This design was run with modified .lib files in place of the original ASAP7 PDK's. Gate delays, capacitances and power were changed (see the excerpt below), so these are not the results of the original ASAP7. The PDK's .lef, .gds and wire RC files are unchanged.

===== src/rtl/led_pwm_fader.sv =====
// LED PWM fader: turns the blinker's square wave into soft fade edges on the LED pin.
// Latency: pwm_out is registered, one cycle behind pwm_cnt/duty; busy/level_on decode the state register.
// Backpressure: none; the PWM counter is free-running and duty only moves at PWM period boundaries.
module led_pwm_fader #(
  parameter int PWM_BITS  = 8,
  parameter int DUTY_STEP = 16
) (
  input  logic                clk,
  input  logic                rst,
  input  logic                blink_in,
  input  logic                enable,
  output logic                pwm_out,
  output logic [PWM_BITS-1:0] duty,
  output logic                busy,
  output logic                level_on
);

  localparam logic [1:0] S_OFF  = 2'd0;
  localparam logic [1:0] S_UP   = 2'd1;
  localparam logic [1:0] S_DOWN = 2'd2;
  localparam logic [1:0] S_ON   = 2'd3;

  localparam logic [PWM_BITS-1:0] MAX   = {PWM_BITS{1'b1}};
  localparam logic [PWM_BITS:0]   MAX_X = {1'b0, MAX};
  localparam logic [PWM_BITS:0]   STEP  = (PWM_BITS+1)'(DUTY_STEP);

  logic [1:0]          r_state;
  logic [PWM_BITS-1:0] r_duty;
  logic [PWM_BITS-1:0] r_pwm_cnt;
  logic                r_pwm_out;

  logic                w_target;
  logic                w_period_end;
  logic [PWM_BITS:0]   w_sum;
  logic [PWM_BITS:0]   w_diff;
  logic                w_sum_sat;
  logic                w_diff_zero;
  logic [1:0]          w_state_nxt;
  logic [PWM_BITS-1:0] w_duty_nxt;
  logic                w_pwm_nxt;

  // Upstream blinker shares this clock, so the target level is used without synchronisers.
  assign w_target     = blink_in & enable;
  assign w_period_end = (r_pwm_cnt == MAX);

  // One extra bit lets the step detect overflow past MAX and underflow below zero.
  assign w_sum       = {1'b0, r_duty} + STEP;
  assign w_diff      = {1'b0, r_duty} - STEP;
  assign w_sum_sat   = (w_sum >= MAX_X);
  assign w_diff_zero = w_diff[PWM_BITS] || (w_diff == '0);

  // Next state and duty; a direction change takes priority over a step at period end.
  always_comb begin
    w_state_nxt = r_state;
    w_duty_nxt  = r_duty;
    case (r_state)
      S_OFF: begin
        w_duty_nxt = '0;
        if (w_target) begin
          w_state_nxt = S_UP;
        end
      end
      S_UP: begin
        if (!w_target) begin
          w_state_nxt = S_DOWN;
        end else if (w_period_end) begin
          if (w_sum_sat) begin
            w_duty_nxt  = MAX;
            w_state_nxt = S_ON;
          end else begin
            w_duty_nxt = w_sum[PWM_BITS-1:0];
          end
        end
      end
      S_ON: begin
        w_duty_nxt = MAX;
        if (!w_target) begin
          w_state_nxt = S_DOWN;
        end
      end
      S_DOWN: begin
        if (w_target) begin
          w_state_nxt = S_UP;
        end else if (w_period_end) begin
          if (w_diff_zero) begin
            w_duty_nxt  = '0;
            w_state_nxt = S_OFF;
          end else begin
            w_duty_nxt = w_diff[PWM_BITS-1:0];
          end
        end
      end
      default: begin
        w_state_nxt = S_OFF;
        w_duty_nxt  = '0;
      end
    endcase
  end

  // PWM level from this cycle's counter and duty; OFF and ON bypass the compare.
  always_comb begin
    w_pwm_nxt = 1'b0;
    case (r_state)
      S_ON:         w_pwm_nxt = 1'b1;
      S_UP, S_DOWN: w_pwm_nxt = (r_pwm_cnt < r_duty);
      default:      w_pwm_nxt = 1'b0;
    endcase
  end

  // State, duty, free-running counter and the registered LED drive.
  always_ff @(posedge clk) begin
    if (rst) begin
      r_state   <= S_OFF;
      r_duty    <= '0;
      r_pwm_cnt <= '0;
      r_pwm_out <= 1'b0;
    end else begin
      r_state   <= w_state_nxt;
      r_duty    <= w_duty_nxt;
      r_pwm_cnt <= r_pwm_cnt + PWM_BITS'(1);
      r_pwm_out <= w_pwm_nxt;
    end
  end

  assign pwm_out  = r_pwm_out;
  assign duty     = r_duty;
  assign busy     = (r_state == S_UP) || (r_state == S_DOWN);
  assign level_on = (r_state == S_ON);

endmodule


===== config.mk =====
export PLATFORM = asap7
export DESIGN_NAME = led_pwm_fader
export DESIGN_NICKNAME = d
export VERILOG_FILES = /design/src/rtl/led_pwm_fader.sv
export SDC_FILE = /design/constraint.sdc
export NUM_CORES = 1
export LEC_CHECK = 0
export BC_NLDM_LIB_FILES = /design/modified/asap7sc7p5t_AO_RVT_FF_nldm_211120.lib /design/modified/asap7sc7p5t_INVBUF_RVT_FF_nldm_220122.lib /design/modified/asap7sc7p5t_OA_RVT_FF_nldm_211120.lib /design/modified/asap7sc7p5t_SIMPLE_RVT_FF_nldm_211120.lib /design/modified/asap7sc7p5t_SEQ_RVT_FF_nldm_220123.lib
export BUFFER_PORTS_ARGS = -buffer_cell BUFx2_ASAP7_75t_R
export CAP_MARGIN = 10
export CORE_ASPECT_RATIO = 1.25
export CORE_MARGIN = 1.5
export CORE_UTILIZATION = 45
export CORNER = BC
export DETAILED_ROUTE_END_ITERATION = 10
export MAX_ROUTING_LAYER = M5
export PLACE_DENSITY = 0.66
export SLEW_MARGIN = 20
export SYNTH_ARGS = -nofsm -noshare
export SYNTH_HDL_FRONTEND = slang
export SYNTH_SLANG_ARGS = --single-unit

===== constraint.sdc =====
# times in ps, capacitances in fF
create_clock -name clk -period 320 [get_ports clk]
set_input_delay 64 -clock clk [delete_from_list [all_inputs] [get_ports clk]]
set_output_delay 64 -clock clk [all_outputs]
set_load 2 [all_outputs]

===== asap7_excerpts/config.mk =====
# Excerpt of asap7/config.mk
# The design's config.mk overrides what is set with ?=.
export DONT_USE_CELLS          = *x1p*_ASAP7* *xp*_ASAP7*
export DONT_USE_CELLS          += SDF* ICG*
export MIN_ROUTING_LAYER       ?= M2
export MIN_CLK_ROUTING_LAYER   ?= M4
export MAX_ROUTING_LAYER       ?= M7

===== asap7_excerpts/tech.lef =====
# Excerpt of asap7/lef/asap7_tech_1x_201209.lef
LAYER M1
  TYPE ROUTING ;
  DIRECTION VERTICAL ;
  PITCH 0.036 ;
  WIDTH 0.018 ;
END M1
LAYER M2
  TYPE ROUTING ;
  DIRECTION HORIZONTAL ;
  WIDTH 0.018 ;
  PITCH 0.045 0.036 ;
END M2
LAYER M3
  TYPE ROUTING ;
  DIRECTION VERTICAL ;
  PITCH 0.036 ;
  WIDTH 0.018 ;
END M3
LAYER M4
  TYPE ROUTING ;
  DIRECTION HORIZONTAL ;
  PITCH 0.048 ;
  WIDTH 0.024 ;
END M4
LAYER M5
  TYPE ROUTING ;
  DIRECTION VERTICAL ;
  PITCH 0.048 ;
  WIDTH 0.024 ;
END M5
LAYER M6
  TYPE ROUTING ;
  DIRECTION HORIZONTAL ;
  PITCH 0.064 ;
  WIDTH 0.032 ;
END M6
LAYER M7
  TYPE ROUTING ;
  DIRECTION VERTICAL ;
  PITCH 0.064 ;
  WIDTH 0.032 ;
  TYPE ROUTING ;
  DIRECTION VERTICAL ;
END M7
# Excerpt of asap7/lef/asap7sc7p5t_28_R_1x_220121a.lef
SITE asap7sc7p5t
  CLASS CORE ;
  SIZE 0.054 BY 0.270 ;
END asap7sc7p5t

===== asap7_excerpts/setRC.tcl =====
# Excerpt of asap7/setRC.tcl
# Resistance in kohm and capacitance in fF, per um of wire. Final timing uses extracted values instead.
set_layer_rc -layer M2 -resistance 4.62311E-02 -capacitance 1.84542E-01
set_layer_rc -layer M3 -resistance 3.63251E-02 -capacitance 1.53955E-01
set_layer_rc -layer M4 -resistance 2.03083E-02 -capacitance 1.89434E-01
set_layer_rc -layer M5 -resistance 1.93005E-02 -capacitance 1.71593E-01
set_layer_rc -layer M6 -resistance 1.18619E-02 -capacitance 1.76146E-01
set_layer_rc -layer M7 -resistance 1.25311E-02 -capacitance 1.47030E-01
set_wire_rc -signal -resistance 3.23151E-02 -capacitance 1.73323E-01
set_wire_rc -clock -resistance 5.13971E-02 -capacitance 1.44549E-01

===== asap7_excerpts/modified/cells.lib =====
/* Modified .lib (not the original ASAP7 values) */
/* An excerpt, not the whole library; the values are the modified ones that the flow read. Cells:
   for some kinds of gate, the type with the most total area after synthesis of run 1. Some cells of
   the worst setup path after synthesis of run 1 are included. Some of that path's arcs have their
   delay table, with only the index points near the path's slews and loads. Of an arc's conditions,
   only those that set its delay on the path are kept. Further tables are examples, with their first
   few index points only. All files have the units and conditions of the first. Other cells,
   attributes and tables are omitted. */
/* /design/modified/asap7sc7p5t_AO_RVT_FF_nldm_211120.lib (modified) */
library (asap7sc7p5t_AO_RVT_FF_nldm_211120) {
  delay_model : table_lookup;
  capacitive_load_unit (1,ff);
  leakage_power_unit : "1pW";
  time_unit : "1ps";
  voltage_unit : "1V";
  nom_voltage : 0.77;
  lu_table_template (delay_template_7x7_x1) {
    variable_1 : input_net_transition;
    variable_2 : total_output_net_capacitance;
  }
  power_lut_template (power_template_7x7_x1) {
    variable_1 : input_transition_time;
    variable_2 : total_output_net_capacitance;
  }
  cell (AO21x1_ASAP7_75t_R) {
    area : 0.08748;
    leakage_power () {
      value : 88.5763;
    }
    pin (Y) {
      direction : output;
      function : "(A1 * A2) + (B)";
      timing () {
        related_pin : "A1";
        timing_sense : positive_unate;
        timing_type : combinational;
        cell_rise (delay_template_7x7_x1) {
          index_1 ("5, 10");
          index_2 ("0.72, 1.44, 2.88");
          values ( \
            "13.5361, 16.0332, 20.5059", \
            "14.4999, 17.0011, 21.4678" \
          );
        }
      }
      internal_power () {
        related_pin : "B";
        when : "(!A1 * !A2)";
        rise_power (power_template_7x7_x1) {
          index_1 ("5, 10");
          index_2 ("0.72, 1.44, 2.88");
          values ( \
            "0.0946679, 0.0991215, 0.102984", \
            "0.0901223, 0.093787, 0.0977846" \
          );
        }
      }
    }
    pin (A1) {
      direction : input;
      capacitance : 0.558007;
      rise_capacitance : 0.558007;
      fall_capacitance : 0.550437;
    }
    pin (A2) {
      direction : input;
      capacitance : 0.570756;
      rise_capacitance : 0.570756;
      fall_capacitance : 0.570601;
    }
    pin (B) {
      direction : input;
      capacitance : 0.571017;
      rise_capacitance : 0.564136;
      fall_capacitance : 0.571017;
    }
  }
}
/* /design/modified/asap7sc7p5t_INVBUF_RVT_FF_nldm_220122.lib (modified) */
library (asap7sc7p5t_INVBUF_RVT_FF_nldm_211120) {
  lu_table_template (delay_template_7x7_x1) {
    variable_1 : input_net_transition;
    variable_2 : total_output_net_capacitance;
  }
  cell (BUFx6f_ASAP7_75t_R) {
    area : 0.1458;
    leakage_power () {
      value : 234.837;
    }
    pin (Y) {
      direction : output;
      function : "A";
      timing () {
        related_pin : "A";
        timing_sense : positive_unate;
        timing_type : combinational;
        cell_fall (delay_template_7x7_x1) {
          index_1 ("5, 10, 20");
          index_2 ("2.88, 5.76, 11.52");
          values ( \
            "18.6594, 21.2688, 25.6539", \
            "21.3842, 23.9746, 28.392", \
            "26.305, 28.9355, 33.272" \
          );
        }
      }
    }
    pin (A) {
      direction : input;
      capacitance : 1.53313;
      rise_capacitance : 1.53313;
      fall_capacitance : 1.52906;
    }
  }
  cell (INVx1_ASAP7_75t_R) {
    area : 0.04374;
    leakage_power () {
      value : 35.8778;
    }
    pin (Y) {
      direction : output;
      function : "!A";
      timing () {
        related_pin : "A";
        timing_sense : negative_unate;
        timing_type : combinational;
        cell_rise (delay_template_7x7_x1) {
          index_1 ("5, 10, 20");
          index_2 ("0.72, 1.44");
          values ( \
            "5.50842, 7.60293", \
            "7.07598, 9.38648", \
            "9.29438, 12.3634" \
          );
        }
      }
    }
    pin (A) {
      direction : input;
      capacitance : 0.670042;
      rise_capacitance : 0.670004;
      fall_capacitance : 0.670042;
    }
  }
}
/* /design/modified/asap7sc7p5t_OA_RVT_FF_nldm_211120.lib (modified) */
library (asap7sc7p5t_OA_RVT_FF_nldm_211120) {
  lu_table_template (delay_template_7x7_x1) {
    variable_1 : input_net_transition;
    variable_2 : total_output_net_capacitance;
  }
  cell (OA211x2_ASAP7_75t_R) {
    area : 0.11664;
    leakage_power () {
      value : 192.273;
    }
    pin (Y) {
      direction : output;
      function : "(A1 * B * C) + (A2 * B * C)";
    }
    pin (A1) {
      direction : input;
      capacitance : 0.654811;
      rise_capacitance : 0.649333;
      fall_capacitance : 0.654811;
    }
    pin (A2) {
      direction : input;
      capacitance : 0.690207;
      rise_capacitance : 0.689781;
      fall_capacitance : 0.690207;
    }
    pin (B) {
      direction : input;
      capacitance : 0.528791;
      rise_capacitance : 0.528791;
      fall_capacitance : 0.520652;
    }
    pin (C) {
      direction : input;
      capacitance : 0.541186;
      rise_capacitance : 0.541186;
      fall_capacitance : 0.531362;
    }
  }
  cell (OA21x2_ASAP7_75t_R) {
    area : 0.10206;
    pin (Y) {
      direction : output;
      function : "(A1 * B) + (A2 * B)";
      timing () {
        related_pin : "B";
        timing_sense : positive_unate;
        timing_type : combinational;
        when : "(A1 * !A2)";
        cell_fall (delay_template_7x7_x1) {
          index_1 ("10, 20");
          index_2 ("2.88, 5.76");
          values ( \
            "20.8453, 25.6218", \
            "24.8439, 29.6511" \
          );
        }
      }
    }
    pin (A1) {
      direction : input;
      capacitance : 0.748212;
      rise_capacitance : 0.738245;
      fall_capacitance : 0.748212;
    }
    pin (A2) {
      direction : input;
      capacitance : 0.784673;
      rise_capacitance : 0.784673;
      fall_capacitance : 0.784589;
    }
    pin (B) {
      direction : input;
      capacitance : 0.769948;
      rise_capacitance : 0.769948;
      fall_capacitance : 0.761395;
    }
  }
}
/* /design/modified/asap7sc7p5t_SIMPLE_RVT_FF_nldm_211120.lib (modified) */
library (asap7sc7p5t_SIMPLE_RVT_FF_nldm_250407) {
  lu_table_template (delay_template_7x7) {
    variable_1 : input_net_transition;
    variable_2 : total_output_net_capacitance;
  }
  power_lut_template (power_template_7x7) {
    variable_1 : input_transition_time;
    variable_2 : total_output_net_capacitance;
  }
  cell (AND3x1_ASAP7_75t_R) {
    area : 0.08748;
    cell_leakage_power : 81.2477;
    leakage_power () {
      value : 81.2477;
    }
    pin (Y) {
      direction : output;
      function : "(A * B * C)";
      timing () {
        related_pin : "A";
        timing_sense : positive_unate;
        timing_type : combinational;
        cell_rise (delay_template_7x7) {
          index_1 ("5, 10");
          index_2 ("0.72, 1.44");
          values ( \
            "15.0723, 17.522", \
            "16.2739, 18.7099" \
          );
        }
      }
    }
    pin (A) {
      direction : input;
      capacitance : 0.901584;
      rise_capacitance : 0.900342;
      fall_capacitance : 0.901584;
    }
    pin (B) {
      direction : input;
      capacitance : 0.845177;
      rise_capacitance : 0.845177;
      fall_capacitance : 0.829761;
    }
    pin (C) {
      direction : input;
      capacitance : 0.890675;
      rise_capacitance : 0.890675;
      fall_capacitance : 0.8742;
    }
  }
  cell (MAJx2_ASAP7_75t_R) {
    area : 0.13122;
    cell_leakage_power : 133.707;
    leakage_power () {
      value : 133.707;
    }
    pin (Y) {
      direction : output;
      function : "(A * B) + (A * C) + (B * C)";
      timing () {
        related_pin : "A";
        timing_sense : positive_unate;
        timing_type : combinational;
        cell_rise (delay_template_7x7) {
          index_1 ("5, 10, 20");
          index_2 ("1.44, 2.88, 5.76");
          values ( \
            "14.9038, 17.2096, 21.1541", \
            "16.1991, 18.5013, 22.4363", \
            "18.7614, 21.0568, 24.9826" \
          );
        }
      }
    }
    pin (A) {
      direction : input;
      capacitance : 0.66669;
      rise_capacitance : 0.66669;
      fall_capacitance : 0.666381;
    }
    pin (B) {
      direction : input;
      capacitance : 1.26321;
      rise_capacitance : 1.25205;
      fall_capacitance : 1.26321;
    }
    pin (C) {
      direction : input;
      capacitance : 1.08783;
      rise_capacitance : 1.08526;
      fall_capacitance : 1.08783;
    }
  }
  cell (NAND2x1_ASAP7_75t_R) {
    area : 0.08748;
    cell_leakage_power : 116.836;
    leakage_power () {
      value : 116.836;
    }
    pin (Y) {
      direction : output;
      function : "(!A) + (!B)";
      internal_power () {
        related_pin : "B";
        rise_power (power_template_7x7) {
          index_1 ("5, 10");
          index_2 ("0.72, 1.44, 2.88");
          values ( \
            "0.155395, 0.169897, 0.183166", \
            "0.14173, 0.154312, 0.168946" \
          );
        }
      }
    }
    pin (A) {
      direction : input;
      capacitance : 1.08977;
      rise_capacitance : 1.08977;
      fall_capacitance : 1.05576;
    }
    pin (B) {
      direction : input;
      capacitance : 1.09136;
      rise_capacitance : 1.08973;
      fall_capacitance : 1.09136;
    }
  }
  cell (NAND3x2_ASAP7_75t_R) {
    area : 0.2916;
    pin (Y) {
      direction : output;
      function : "(!A) + (!B) + (!C)";
      timing () {
        related_pin : "A";
        timing_sense : negative_unate;
        timing_type : combinational;
        cell_rise (delay_template_7x7) {
          index_1 ("20, 40");
          index_2 ("1.44, 2.88, 5.76");
          values ( \
            "13.3301, 16.4575, 21.5306", \
            "17.5389, 21.5645, 28.1727" \
          );
        }
      }
    }
    pin (A) {
      direction : input;
      capacitance : 2.92001;
      rise_capacitance : 2.90977;
      fall_capacitance : 2.92001;
    }
    pin (B) {
      direction : input;
      capacitance : 2.84915;
      rise_capacitance : 2.84915;
      fall_capacitance : 2.75848;
    }
    pin (C) {
      direction : input;
      capacitance : 2.64347;
      rise_capacitance : 2.64347;
      fall_capacitance : 2.54523;
    }
  }
  cell (NOR2x1_ASAP7_75t_R) {
    area : 0.08748;
    cell_leakage_power : 88.5347;
    leakage_power () {
      value : 88.5347;
    }
    pin (Y) {
      direction : output;
      function : "(!A * !B)";
      timing () {
        related_pin : "A";
        timing_sense : negative_unate;
        timing_type : combinational;
        cell_rise (delay_template_7x7) {
          index_1 ("5, 10");
          index_2 ("0.72, 1.44, 2.88");
          values ( \
            "6.6585, 8.51233, 12.1382", \
            "7.85451, 9.76751, 13.4115" \
          );
        }
      }
    }
    pin (A) {
      direction : input;
      capacitance : 1.38359;
      rise_capacitance : 1.33699;
      fall_capacitance : 1.38359;
    }
    pin (B) {
      direction : input;
      capacitance : 1.40232;
      rise_capacitance : 1.40232;
      fall_capacitance : 1.39983;
    }
  }
  cell (OR3x1_ASAP7_75t_R) {
    area : 0.08748;
    cell_leakage_power : 127.412;
    leakage_power () {
      value : 127.412;
    }
    pin (Y) {
      direction : output;
      function : "(A) + (B) + (C)";
    }
    pin (A) {
      direction : input;
      capacitance : 0.62101;
      rise_capacitance : 0.62101;
      fall_capacitance : 0.619844;
    }
    pin (B) {
      direction : input;
      capacitance : 0.582528;
      rise_capacitance : 0.571387;
      fall_capacitance : 0.582528;
    }
    pin (C) {
      direction : input;
      capacitance : 0.613955;
      rise_capacitance : 0.601505;
      fall_capacitance : 0.613955;
    }
  }
  cell (OR4x1_ASAP7_75t_R) {
    area : 0.10206;
    pin (Y) {
      direction : output;
      function : "(A) + (B) + (C) + (D)";
      timing () {
        related_pin : "C";
        timing_sense : positive_unate;
        timing_type : combinational;
        cell_fall (delay_template_7x7) {
          index_1 ("10, 20, 40");
          index_2 ("1.44, 2.88");
          values ( \
            "28.7735, 33.4832", \
            "30.5369, 35.2469", \
            "33.6204, 38.3894" \
          );
        }
      }
    }
    pin (A) {
      direction : input;
      capacitance : 0.624084;
      rise_capacitance : 0.624084;
      fall_capacitance : 0.622611;
    }
    pin (B) {
      direction : input;
      capacitance : 0.582963;
      rise_capacitance : 0.572037;
      fall_capacitance : 0.582963;
    }
    pin (C) {
      direction : input;
      capacitance : 0.581717;
      rise_capacitance : 0.569683;
      fall_capacitance : 0.581717;
    }
    pin (D) {
      direction : input;
      capacitance : 0.598921;
      rise_capacitance : 0.585836;
      fall_capacitance : 0.598921;
    }
  }
  cell (XOR2x2_ASAP7_75t_R) {
    area : 0.16038;
    cell_leakage_power : 206.613;
    leakage_power () {
      value : 206.613;
    }
    pin (Y) {
      direction : output;
      function : "(A * !B) + (!A * B)";
      timing () {
        related_pin : "A";
        timing_sense : non_unate;
        timing_type : combinational;
        cell_rise (delay_template_7x7) {
          index_1 ("5, 10");
          index_2 ("1.44, 2.88, 5.76");
          values ( \
            "26.0527, 28.9684, 33.9319", \
            "27.7076, 30.628, 35.5905" \
          );
        }
      }
    }
    pin (A) {
      direction : input;
      capacitance : 0.995826;
      rise_capacitance : 0.918719;
      fall_capacitance : 0.995826;
    }
    pin (B) {
      direction : input;
      capacitance : 1.08174;
      rise_capacitance : 1.08174;
      fall_capacitance : 1.0752;
    }
  }
}
/* /design/modified/asap7sc7p5t_SEQ_RVT_FF_nldm_220123.lib (modified) */
library (asap7sc7p5t_SEQ_RVT_FF_nldm_220123) {
  lu_table_template (delay_template_7x7) {
    variable_1 : input_net_transition;
    variable_2 : total_output_net_capacitance;
  }
  power_lut_template (passive_power_template_7x1) {
    variable_1 : input_transition_time;
  }
  cell (DFFHQNx1_ASAP7_75t_R) {
    area : 0.2916;
    leakage_power () {
      value : 200.428;
    }
    pin (QN) {
      direction : output;
      function : "IQN";
      timing () {
        related_pin : "CLK";
        timing_sense : non_unate;
        timing_type : rising_edge;
        cell_fall (delay_template_7x7) {
          index_1 ("5, 10, 20");
          index_2 ("2.88, 5.76");
          values ( \
            "51.9569, 63.0319", \
            "53.8687, 64.9425", \
            "57.2561, 68.3335" \
          );
        }
      }
    }
    pin (CLK) {
      direction : input;
      capacitance : 0.652512;
      rise_capacitance : 0.646811;
      fall_capacitance : 0.652512;
      internal_power () {
        when : "(!D * !QN)";
        fall_power (passive_power_template_7x1) {
          index_1 ("5, 10, 20");
          values ( \
            "0.489058, 0.485111, 0.481597" \
          );
        }
      }
    }
    pin (D) {
      direction : input;
      capacitance : 0.776687;
      rise_capacitance : 0.776687;
      fall_capacitance : 0.77407;
    }
    ff (IQN,IQNN) {
      clocked_on : "CLK";
      next_state : "!D";
    }
  }
}

Results with the modified .lib:
# The excerpt's cells in the synthesized netlist of run 1
[synth_cell_usage]
columns = ["cell", "count", "area_um2"]
rows = [
  ["DFFHQNx1", 16, 4.666],
  ["AO21x1", 9, 0.787],
  ["NAND2x1", 8, 0.700],
  ["OR3x1", 8, 0.700],
  ["AND3x1", 7, 0.612],
  ["BUFx6f", 4, 0.583],
  ["OA211x2", 5, 0.583],
  ["XOR2x2", 3, 0.481],
  ["INVx1", 8, 0.350],
  ["NAND3x2", 1, 0.292],
  ["OA21x2", 2, 0.204],
  ["MAJx2", 1, 0.131],
  ["OR4x1", 1, 0.102],
  ["NOR2x1", 1, 0.087],
  ["other types (19)", 41, 4.520],
  ["all cells", 115, 14.799],
]

# Slew, load and delay along the worst setup path after synthesis of run 1
# Ideal clock, no wire load.
[synth_path_start]
kind = "register to register"
launch_clk_at_ps = 0.0
[synth_arcs]
columns = ["cell", "arc", "edges", "input_transition_ps", "fanout", "load_cap_fF", "arc_delay_ps", "t_out_ps"]
rows = [
  ["DFFHQNx1", "CLK to QN", "rise to fall", 0.0, 5, 4.41, 55.9, 55.9],
  ["OR4x1", "C to Y", "fall to fall", 39.9, 1, 1.53, 33.9, 89.8],
  ["BUFx6f", "A to Y", "fall to fall", 14.7, 7, 5.52, 26.1, 115.9],
  ["OR2x2", "A to Y", "fall to fall", 13.2, 2, 1.32, 18.3, 134.2],
  ["OR5x1", "C to Y", "fall to fall", 7.8, 1, 0.76, 30.4, 164.7],
  ["OA21x2", "B to Y", "fall to fall", 11.6, 2, 4.59, 24.3, 189.0],
  ["NAND3x2", "A to Y", "fall to rise", 20.2, 1, 0.78, 11.9, 200.9],
]
[synth_capture]
arrival_time_ps = 200.9
required_time_ps = 303.2
setup_slack_ps = 102.3

Results with the modified .lib:
==> results.py, run 1 <==
metrics = {
    "grt": {
        "overflow": 0,
        "grt_start_max_net_pins": 15,
        "wire_length_of_the_first_global_routing_pass_um": 439,
        "grt_pass1_vias": 967,
        "track_usage_pct": 5.56,
    },
    "worst_setup_path": {
        "critPathCaptureType": "output port",
        "critical_path_arrival_ps": 228,
        "critical_path.startpoint_type": "flop",
        "cp_slowest_stage_delay_ps": 95,
        "timing.critical_path.buf_inv": 2,
        "required_ps": 256,
        "critPathSlowestCell": "DFFHQNx1_ASAP7_75t_R",
        "cp_max_fo": 14,
        "path_class": "flop to output port",
        "timing.critical_path.cells": "XNOR2x2 > INVx1 > BUFx2",
        "timing.critical_path.max_delay_family": "flip-flops",
    },
    "sta": {
        "layout_worst_path_cycle_share_pct": 91.1,
        "timing.final.max_slew_violations": 0,
        "finalHoldWorstSlack_ps": 31.3,
        "setup-tns-final_ps": 0,
        "maxSlewHeadroom_pct": 68.9,
        "final-setup-viol-count": 0,
        "achievable-frequency_mhz": 3430,
        "rsz0062_at_grt": "no",
        "slew_of_the_pin_with_the_lowest_slew_margin_ps": 99.6,
        "clock-skew-final_ps": 4.97,
        "hold_viol": 0,
        "period_needed_ps": 292,
    },
    "pwr": {
        "power.switching_fraction_pct": 41.5,
        "p_leak_nw": 13.4,
        "clock_power_share_pct": 30.3,
        "seq_power_share_pct": 49.4,
        "p_switching_w": 0.0000513,
        "p_int_w": 0.0000723,
        "combPwrFrac_pct": 20.3,
        "power.density_mw_per_mm2": 7510,
        "worst_ir_drop_vdd_mv": 4.30,
    },
    "synthesis": {
        "post_synth.cell_area_avg_um2": 0.129,
        "ys_seq_elements": 16,
        "synthDominantCellAreaShare_pct": 31.5,
        "synth_top_flop_cell": "DFFHQNx1_ASAP7_75t_R",
        "synth.distinct_cells": 33,
        "synthesis.area_um2": 14.8,
        "synth_top_cell_by_area": "DFFHQNx1_ASAP7_75t_R",
        "synth_top_cells_by_count": "16 x DFFHQNx1_ASAP7_75t_R, 9 x AO21x1_ASAP7_75t_R, 8 x INVx1_ASAP7_75t_R, 8 x NAND2x1_ASAP7_75t_R, 8 x OR3x1_ASAP7_75t_R",
        "synthCells": 115,
        "ys_seq_area_share_pct": 31.5,
        "mappedNetlistNets": 119,
        "yosysMostFrequentCell": "DFFHQNx1_ASAP7_75t_R",
        "synthTopCellsByArea": "DFFHQNx1_ASAP7_75t_R 32%, AO21x1_ASAP7_75t_R 5.3%, NAND2x1_ASAP7_75t_R 4.7%, OR3x1_ASAP7_75t_R 4.7%, AND3x1_ASAP7_75t_R 4.1%",
        "synth.yosys.warnings": 1,
        "async_reset_ff_share_pct": 0,
    },
    "detailed_routing": {
        "drt-m2-wl_um": 105,
        "uppermost_metal_layer_occupied_by_signal_nets": "M5",
        "routed-via-count": 1057,
        "m4RoutedLength_um": 22,
        "wl_per_cell_um": 1.55,
        "dr.pass1.iters": 2,
        "wl_m3_um": 130,
        "viasPerCell": 6.22,
        "wirelength_um": 264,
        "drtAntennaViolNets": 0,
        "starting_drt_drc_count": 26,
        "drcViolationCount": 0,
    },
    "cts": {
        "clk_transition_reported_paths_ps": 41,
        "tritoncts.num_buffers": 3,
        "number_of_clock_sinks": 16,
        "clockBufferDepth": 2,
        "post_cts.resized_instances": 0,
        "post-cts-setup-buffers": 0,
        "htreeDepth": 1,
        "insertion_delay_to_the_later_sink_of_the_worst_skew_pair_ps": 57,
        "cts_hold_buf": 0,
        "clock-root-buffer": "BUFx2_ASAP7_75t_R",
        "cts_tree": "built",
    },
    "placement": {
        "globalplace.congestion": 0.517,
        "port_buffers": 14,
        "place.detailed.hpwl_um": 209,
    },
    "min_path": {
        "holdCritPathClass": "input pin to flop",
    },
    "die": {
        "floorplan.initialDensity_pct": 46.9,
        "design.core.area_um2": 31.5,
        "die_height_um": 9.41,
        "placementRows": 23,
        "die_x_um": 8.13,
        "design.die.area_um2": 76.5,
        "boundary_pins": 15,
    },
    "final_layout": {
        "area_growth_syn_to_layout_pct": 11.1,
        "drive_above_1_share_pct": 39.5,
        "finish.net_count": 129,
        "number_of_antenna_diodes": 0,
    },
    "outcome": {
        "status": "complete, no violations",
    },
    "run": {
        "cap_violations": 0,
    },
}
-- kinds of logic (layout without fill, tap and decap cells) --
group / after synthesis / after routing / share of synthesized area, %
fa+ha+maj: 1 / 1 / 0.887
buf+inv: 20 / 29 / 10.3
simple gates: 43 / 43 / 27.8
compound gates: 30 / 30 / 24.0
flops: 16 / 16 / 31.5
xor+xnor: 5 / 5 / 5.42
-- final timing paths --
path | from | endpoint | slack (ps) | cells past startpoint
max | r_state[0] | busy | 28 | 3
max reg2reg | r_state[0] | duty[2] | 90 | 4
min reg2reg | r_pwm_cnt[3] | r_pwm_cnt[3] | 57 | 2
min | rst | duty[7] | 31 | 2
-- power by group through the flow --
stage	Sequential (W)	Combinational (W)	Clock (W)
final	0.0000610	0.0000251	0.0000374
after global placement	0.0000627	0.0000252	0
after CTS	0.0000610	0.0000253	0.0000380
after global routing	0.0000615	0.0000264	0.0000402
after detailed placement	0.0000629	0.0000252	0
after floorplan	0.0000589	0.0000258	0
-- per-layer routing --
metal  vias to the layer above  global-route usage, %
M7                           -                      -
M1                         419                      -
M2                         576                   8.94
M6                           0                      -
M3                          56                   8.92
M4                           6                   1.43
M5                           0                   1.30
-- sequential cells by signal, summed over array words and instances (netlist names) --
register	count
r_pwm_cnt	8
duty	5
r_state	2
pwm_out	1
-- placed cells by master, fill, tap and decap left out --
cell	instances
OR4x2_ASAP7_75t_R	1
XOR2x2_ASAP7_75t_R	3
NAND2x1_ASAP7_75t_R	8
NOR2x1_ASAP7_75t_R	1
AOI21x1_ASAP7_75t_R	2
AO21x2_ASAP7_75t_R	1
AO21x1_ASAP7_75t_R	9
OR2x2_ASAP7_75t_R	6
OA211x2_ASAP7_75t_R	5
OR3x1_ASAP7_75t_R	8
AO221x1_ASAP7_75t_R	1
OR5x1_ASAP7_75t_R	2
AOI211x1_ASAP7_75t_R	2
INVx2_ASAP7_75t_R	3
DFFHQNx1_ASAP7_75t_R	16
AND4x1_ASAP7_75t_R	3
OAI21x1_ASAP7_75t_R	4
INVx1_ASAP7_75t_R	8
INVx3_ASAP7_75t_R	1
XNOR2x2_ASAP7_75t_R	2
AO22x1_ASAP7_75t_R	1
MAJx2_ASAP7_75t_R	1
OA21x2_ASAP7_75t_R	2
AND2x2_ASAP7_75t_R	5
NAND3x2_ASAP7_75t_R	1
AO32x1_ASAP7_75t_R	1
BUFx2_ASAP7_75t_R	17
AO211x2_ASAP7_75t_R	1
OR4x1_ASAP7_75t_R	1
AOI221x1_ASAP7_75t_R	1
AND3x1_ASAP7_75t_R	7
-- metrics by stage --
stage                     std cells  total power [W]  utilization [%]  setup WS [ps]  area, um2
after floorplan                 115        0.0000848                -            102       14.8
after global placement          166        0.0000879             51.3           91.5       16.2
after detailed placement        166        0.0000881             51.3           90.2       16.2
after CTS                       170         0.000124             52.2           27.2       16.4
after global routing            170         0.000128             52.2           21.4       16.4
final                           170         0.000124             52.2           28.4       16.4
-- worst reg2reg max path, delay by kind of cell (launching register included) --
kind	cells	stage delay (ps)
xor gates and xnor gates	1	42
DFF	1	95
AOI/OAI and AO/OA	3	83
-- layout make-up --
class	instances	area (um2)
clock buffer	3	0.219
clock inverter	1	0.0583
inverter	11	0.539
sequential	16	4.67
tap	46	1.34
fill	170	15.1
timing repair buffer	14	1.02
multi-input combinational	79	8.60
(Power assumes the default switching activity.)
==> run 2: changes to the inputs <==
--- a/config.mk
+++ b/config.mk
@@ -9,12 +9,12 @@
 export BUFFER_PORTS_ARGS = -buffer_cell BUFx2_ASAP7_75t_R
 export CAP_MARGIN = 10
 export CORE_ASPECT_RATIO = 1.25
-export CORE_MARGIN = 1.5
+export CORE_MARGIN = 3
 export CORE_UTILIZATION = 45
 export CORNER = BC
 export DETAILED_ROUTE_END_ITERATION = 10
 export MAX_ROUTING_LAYER = M5
-export PLACE_DENSITY = 0.66
+export PLACE_DENSITY = 0.72
 export SLEW_MARGIN = 20
 export SYNTH_ARGS = -nofsm -noshare
 export SYNTH_HDL_FRONTEND = slang
==> constraint.sdc (replaced) <==
# times in ps, capacitances in fF
create_clock -name clk -period 281 [get_ports clk]
set_input_delay 56.2 -clock clk [delete_from_list [all_inputs] [get_ports clk]]
set_output_delay 56.2 -clock clk [all_outputs]
set_load 2 [all_outputs]
Results with the modified .lib:
==> run 2 against run 1 <==
Effect of this change:
- total power increased by 15%
- routed wire length increased by 6.4%
- clock skew decreased by 2.2 ps
- final cell count decreased by 1.2%
- hold slack got worse by 9.6 ps
- worst setup slack got worse by 21 ps
- utilization increased by 2.3 points
- critical path type unchanged
==> results.py, run 2 (synthesized netlist as in run 1, its figures left out) <==
metrics = {
    "outcome": {
        "status": "complete, no violations",
    },
    "detailed_routing": {
        "starting_drt_drc_count": 24,
        "wl_per_cell_um": 1.67,
        "routed-via-count": 1027,
        "drtAntennaViolNets": 0,
        "drcViolationCount": 0,
        "viasPerCell": 6.11,
        "wirelength_um": 281,
        "dr.pass1.iters": 2,
    },
    "final_layout": {
        "finish.net_count": 129,
        "drive_above_1_share_pct": 41.1,
        "layout_commonest_cell": "BUFx2_ASAP7_75t_R",
        "non_filler_cells_in_the_finished_layout": 168,
        "registers.top_by_ff_count": "r_pwm_cnt",
        "area_growth_syn_to_layout_pct": 10.9,
        "number_of_antenna_diodes": 0,
        "layout_common_cells": "17 x BUFx2_ASAP7_75t_R, 14 x DFFHQNx1_ASAP7_75t_R, 9 x AO21x1_ASAP7_75t_R",
        "number_of_flip_flops_in_the_largest_register": 8,
    },
    "grt": {
        "busiest_layer": "M3",
        "track_usage_pct": 3.30,
        "grt_start_max_net_pins": 15,
        "global_route.usage.m2_pct": 4.35,
        "grt_util_m4_pct": 1.22,
        "grt_pass1_vias": 1000,
        "global_route.usage.m3_pct": 5.82,
        "overflow": 0,
        "wire_length_of_the_first_global_routing_pass_um": 457,
    },
    "sta": {
        "setup_slack_ps": 7.73,
        "timing.final.max_slew_violations": 0,
        "layout_worst_path_cycle_share_pct": 97.2,
        "setup-tns-final_ps": 0,
        "hold_viol": 0,
        "rsz0062_at_grt": "no",
        "clock-skew-final_ps": 2.76,
        "maxSlewHeadroom_pct": 72.1,
        "final-setup-viol-count": 0,
        "slew_of_the_pin_with_the_lowest_slew_margin_ps": 89.2,
        "period_needed_ps": 273,
        "achievable-frequency_mhz": 3660,
    },
    "cts": {
        "tritoncts.num_buffers": 3,
        "htreeDepth": 1,
        "cts_hold_buf": 0,
        "insertion_delay_to_the_later_sink_of_the_worst_skew_pair_ps": 58,
        "clockBufferDepth": 2,
        "cts_tree": "built",
        "clk_transition_reported_paths_ps": 43,
        "clock-root-buffer": "BUFx2_ASAP7_75t_R",
        "number_of_clock_sinks": 16,
    },
    "placement": {
        "pre_cts_ws_ps": 56.9,
        "place.detailed.hpwl_um": 218,
        "dp_cells": 164,
        "port_buffers": 14,
        "globalplace.congestion": 0.514,
    },
    "worst_setup_path": {
        "cp_max_fo": 12,
        "critical_path.startpoint_type": "flop",
        "cp_capture_point": "busy",
        "critPathCaptureType": "output port",
        "timing.critical_path.cells": "XNOR2x2 > INVx1 > BUFx2",
        "path_depth": 3,
        "critical_path_arrival_ps": 217,
        "cp_slowest_stage_delay_ps": 82,
        "r2r-end": "duty[2]",
        "timing.critical_path.max_delay_family": "flip-flops",
        "required_ps": 225,
        "timing.critical_path.buf_inv": 2,
        "critPathLaunch": "r_state[1]",
        "timing.rr.start": "r_pwm_cnt[0]",
        "path_class": "flop to output port",
        "worst-r2r-setup-slack_ps": 56,
        "reg2regPathDepth": 5,
        "critPathSlowestCell": "DFFHQNx2_ASAP7_75t_R",
    },
    "die": {
        "design.die.area_um2": 138,
        "die_height_um": 12.4,
        "design.core.area_um2": 30.2,
        "die_x_um": 11.1,
        "floorplan.initialDensity_pct": 49.1,
        "boundary_pins": 15,
        "placementRows": 22,
    },
    "run": {
        "cap_violations": 0,
    },
    "pwr": {
        "post-layout-total-power_w": 0.000142,
        "p_leak_nw": 13.5,
        "worst_ir_drop_vdd_mv": 4.27,
        "power.density_mw_per_mm2": 8650,
    },
    "min_path": {
        "min_delay_path_depth": 2,
        "holdCritPathClass": "input pin to flop",
    },
}
[run 2: timing repair]
item	in CTS	in global routing
endpoints found under the setup margin	1	0
gates resized for setup	2	0
setup buffers	0	0
[run 2: through the flow]
stage	area [um2]	util, %	hold WS, ps
final	16.4	54.4	21.7
after global routing	16.4	54.4	21.1
after CTS	16.4	54.4	21.6
after detailed placement	16.1	53.4	55.4
after global placement	16.1	53.4	53.8
after floorplan	14.8	-	52.6
[run 2: worst register-to-register path, stage by stage (launching register included)]
cell,delay [ps]
DFFHQNx1_ASAP7_75t_R,70
OR4x1_ASAP7_75t_R,35
NOR2x1_ASAP7_75t_R,23
AO21x2_ASAP7_75t_R,32
OA211x2_ASAP7_75t_R,41
OAI21x1_ASAP7_75t_R,14
[run 2: how the worst min path moves through the flow]
| stage | end | start | slack (ps) |
|---|---|---|---|
| after global routing | duty[4] | rst | 21 |
| after detailed placement | r_pwm_cnt[3] | r_pwm_cnt[3] | 55 |
| after floorplan | r_pwm_cnt[3] | r_pwm_cnt[3] | 53 |
| after CTS | duty[4] | rst | 22 |
| final | duty[4] | rst | 22 |
| after global placement | r_pwm_cnt[3] | r_pwm_cnt[3] | 54 |
[run 2: report_power, final]
group          internal, W  leakage, nW  switching, W
Clock           0.00000890        0.153     0.0000348
Combinational    0.0000126         9.73     0.0000162
Sequential       0.0000608         3.59    0.00000859
Total            0.0000823         13.5     0.0000596
[run 2: routing by layer]
layer,vias up,wire length [um]
M1,419,-
M7,-,0
M4,17,17
M6,0,0
M3,46,161
M5,0,14
M2,545,89
[run 2: cell type report]
class	instances	area (um2)
Fill cell	159	13.7
Timing Repair Buffer	14	1.02
Inverter	11	0.539
Multi-Input combinational cell	79	8.60
Clock buffer	3	0.219
Sequential cell	16	4.69
Clock inverter	1	0.0583
Tap cell	44	1.28
==> run 3: changes to the inputs <==
--- a/config.mk
+++ b/config.mk
@@ -8,7 +8,7 @@
 export BC_NLDM_LIB_FILES = /design/modified/asap7sc7p5t_AO_RVT_FF_nldm_211120.lib /design/modified/asap7sc7p5t_INVBUF_RVT_FF_nldm_220122.lib /design/modified/asap7sc7p5t_OA_RVT_FF_nldm_211120.lib /design/modified/asap7sc7p5t_SIMPLE_RVT_FF_nldm_211120.lib /design/modified/asap7sc7p5t_SEQ_RVT_FF_nldm_220123.lib
 export BUFFER_PORTS_ARGS = -buffer_cell BUFx2_ASAP7_75t_R
 export CAP_MARGIN = 10
-export CORE_ASPECT_RATIO = 1.25
+export CORE_ASPECT_RATIO = 1.1
 export CORE_MARGIN = 3
 export CORE_UTILIZATION = 45
 export CORNER = BC
Results with the modified .lib:
==> run 3 against run 2 <==
Effect of this change:
- clock power about the same
- non-clock buffer count unchanged
- sequential share of layout area up 0.10 points
- utilization down 1.0 points
- worst setup slack better by 2.9 ps
- count of clock-buffer cells in the layout unchanged
- via count down 0.19%
- final cell count down 1.2%
- routed wire length up 2.1%
- critical path depth unchanged
- largest power group unchanged
==> results.py, run 3 (synthesized netlist as in run 1, its figures left out) <==
metrics = {
    "placement": {
        "dp_cells": 162,
        "place.detailed.hpwl_um": 226,
        "pre_cts_ws_ps": 56.1,
        "port_buffers": 14,
        "globalplace.congestion": 0.484,
    },
    "sta": {
        "timing.final.max_slew_violations": 0,
        "final-setup-viol-count": 0,
        "achievable-frequency_mhz": 3700,
        "rsz0062_at_grt": "no",
        "layout_worst_path_cycle_share_pct": 96.2,
        "slew_of_the_pin_with_the_lowest_slew_margin_ps": 89.7,
        "clock-skew-final_ps": 4.84,
        "hold_viol": 0,
        "period_needed_ps": 270,
        "setup-tns-final_ps": 0,
        "setup_slack_ps": 10.7,
        "maxSlewHeadroom_pct": 72.0,
    },
    "cts": {
        "cts_tree": "built",
        "cts_hold_buf": 0,
        "clock-root-buffer": "BUFx2_ASAP7_75t_R",
        "number_of_clock_sinks": 16,
        "tritoncts.num_buffers": 3,
        "clockBufferDepth": 2,
        "clk_transition_reported_paths_ps": 42,
        "htreeDepth": 1,
        "insertion_delay_to_the_later_sink_of_the_worst_skew_pair_ps": 58,
    },
    "detailed_routing": {
        "m4RoutedLength_um": 18,
        "drtAntennaViolNets": 0,
        "uppermost_metal_layer_occupied_by_signal_nets": "M5",
        "routed-via-count": 1025,
        "starting_drt_drc_count": 19,
        "dr.pass1.iters": 2,
        "drt-m2-wl_um": 124,
        "wl_per_cell_um": 1.73,
        "drcViolationCount": 0,
        "viasPerCell": 6.17,
        "wirelength_um": 287,
        "wl_m3_um": 138,
    },
    "worst_setup_path": {
        "critPathCaptureType": "output port",
        "cp_slowest_stage_delay_ps": 84,
        "cp_max_fo": 14,
        "critical_path_arrival_ps": 214,
        "worst-r2r-setup-slack_ps": 54,
        "reg2regPathDepth": 5,
        "required_ps": 225,
        "critical_path.startpoint_type": "flop",
        "critPathSlowestCell": "DFFHQNx2_ASAP7_75t_R",
        "timing.rr.start": "r_pwm_cnt[0]",
        "path_class": "flop to output port",
        "timing.critical_path.cells": "XNOR2x2 > INVx1 > BUFx2",
        "r2r-end": "duty[2]",
    },
    "die": {
        "floorplan.initialDensity_pct": 48.3,
        "design.die.area_um2": 138,
        "placementRows": 21,
        "boundary_pins": 15,
        "die_height_um": 12.0,
        "design.core.area_um2": 30.6,
        "die_x_um": 11.5,
    },
    "final_layout": {
        "layout_common_cells": "17 x BUFx2_ASAP7_75t_R, 14 x DFFHQNx1_ASAP7_75t_R, 9 x AO21x1_ASAP7_75t_R",
        "number_of_flip_flops_in_the_largest_register": 8,
        "area_growth_syn_to_layout_pct": 10.5,
        "drive_above_1_share_pct": 41.1,
        "registers.top_by_ff_count": "r_pwm_cnt",
        "non_filler_cells_in_the_finished_layout": 166,
        "layout_commonest_cell": "BUFx2_ASAP7_75t_R",
        "number_of_antenna_diodes": 0,
        "finish.net_count": 129,
    },
    "min_path": {
        "hold_end": "duty[7]",
        "min_delay_path_depth": 2,
        "min-delay-start": "rst",
        "holdCritPathClass": "input pin to flop",
    },
    "run": {
        "cap_violations": 0,
    },
    "grt": {
        "grt_start_max_net_pins": 15,
        "track_usage_pct": 3.33,
        "grt_pass1_vias": 982,
        "wire_length_of_the_first_global_routing_pass_um": 473,
        "overflow": 0,
    },
    "pwr": {
        "p_leak_nw": 13.5,
        "worst_ir_drop_vdd_mv": 4.74,
        "power.density_mw_per_mm2": 8670,
    },
    "outcome": {
        "status": "complete, no violations",
    },
}
[run 3: cell counts in the layout (fill, tap and decap cells not counted)]
Identical to the previous run, type by type.
[run 3: worst max-delay path by stage]
stage                 start          to  slack, ps  depth (start not counted)
2_1_floorplan  r_pwm_cnt[0]  r_state[1]         63                          6
3_3_place_gp     r_state[1]     duty[2]         59                          4
3_5_place_dp     r_state[0]     duty[2]         56                          4
4_1_cts          r_state[1]        busy          9                          3
5_1_grt          r_state[1]        busy          4                          3
6_report         r_state[0]        busy         11                          3
[run 3: final cells by class]
| type | instances | area (um2) |
|---|---|---|
| clock buffer | 3 | 0.219 |
| clock inverter | 1 | 0.0583 |
| fill | 174 | 14.3 |
| inverter | 11 | 0.539 |
| multi-input combinational | 79 | 8.60 |
| sequential | 16 | 4.69 |
| tap | 42 | 1.22 |
| timing repair buffer | 14 | 1.02 |
[run 3: what timing repair did]
item                       4_1_cts  5_1_grt
setup endpoints to repair        1        0
setup buffers                    0        0
gates resized for setup          2        0
[run 3: per-stage QoR]
step | hold WS, ps | cell area [um2] | utilization, % | power [W]
after floorplan | 52.6 | 14.8 | - | 0.0000965
after global placement | 54.0 | 16.1 | 52.4 | 0.000100
after detailed placement | 55.3 | 16.1 | 52.4 | 0.000101
after CTS | 21.2 | 16.4 | 53.4 | 0.000142
after global routing | 22.6 | 16.4 | 53.4 | 0.000146
final | 21.4 | 16.4 | 53.4 | 0.000142
[run 3: power breakdown]
part           internal (W)   total, W  switching, W  leakage (nW)
Sequential        0.0000608  0.0000695    0.00000872          3.59
Combinational     0.0000126  0.0000286     0.0000160          9.73
Clock            0.00000889  0.0000436     0.0000347         0.153
[run 3: worst max-delay path, delay by kind of cell (launching register included)]
kind | cells | cell delay (ps)
xor gates and xnor gates | 1 | 38
buffers and inverters | 2 | 33
DFF | 1 | 84
[run 3: layer usage]
layer,up-vias,GRT usage [%]
M7,-,-
M6,0,-
M5,0,0.884
M4,7,1.02
M3,29,4.56
M2,570,5.99
M1,419,-
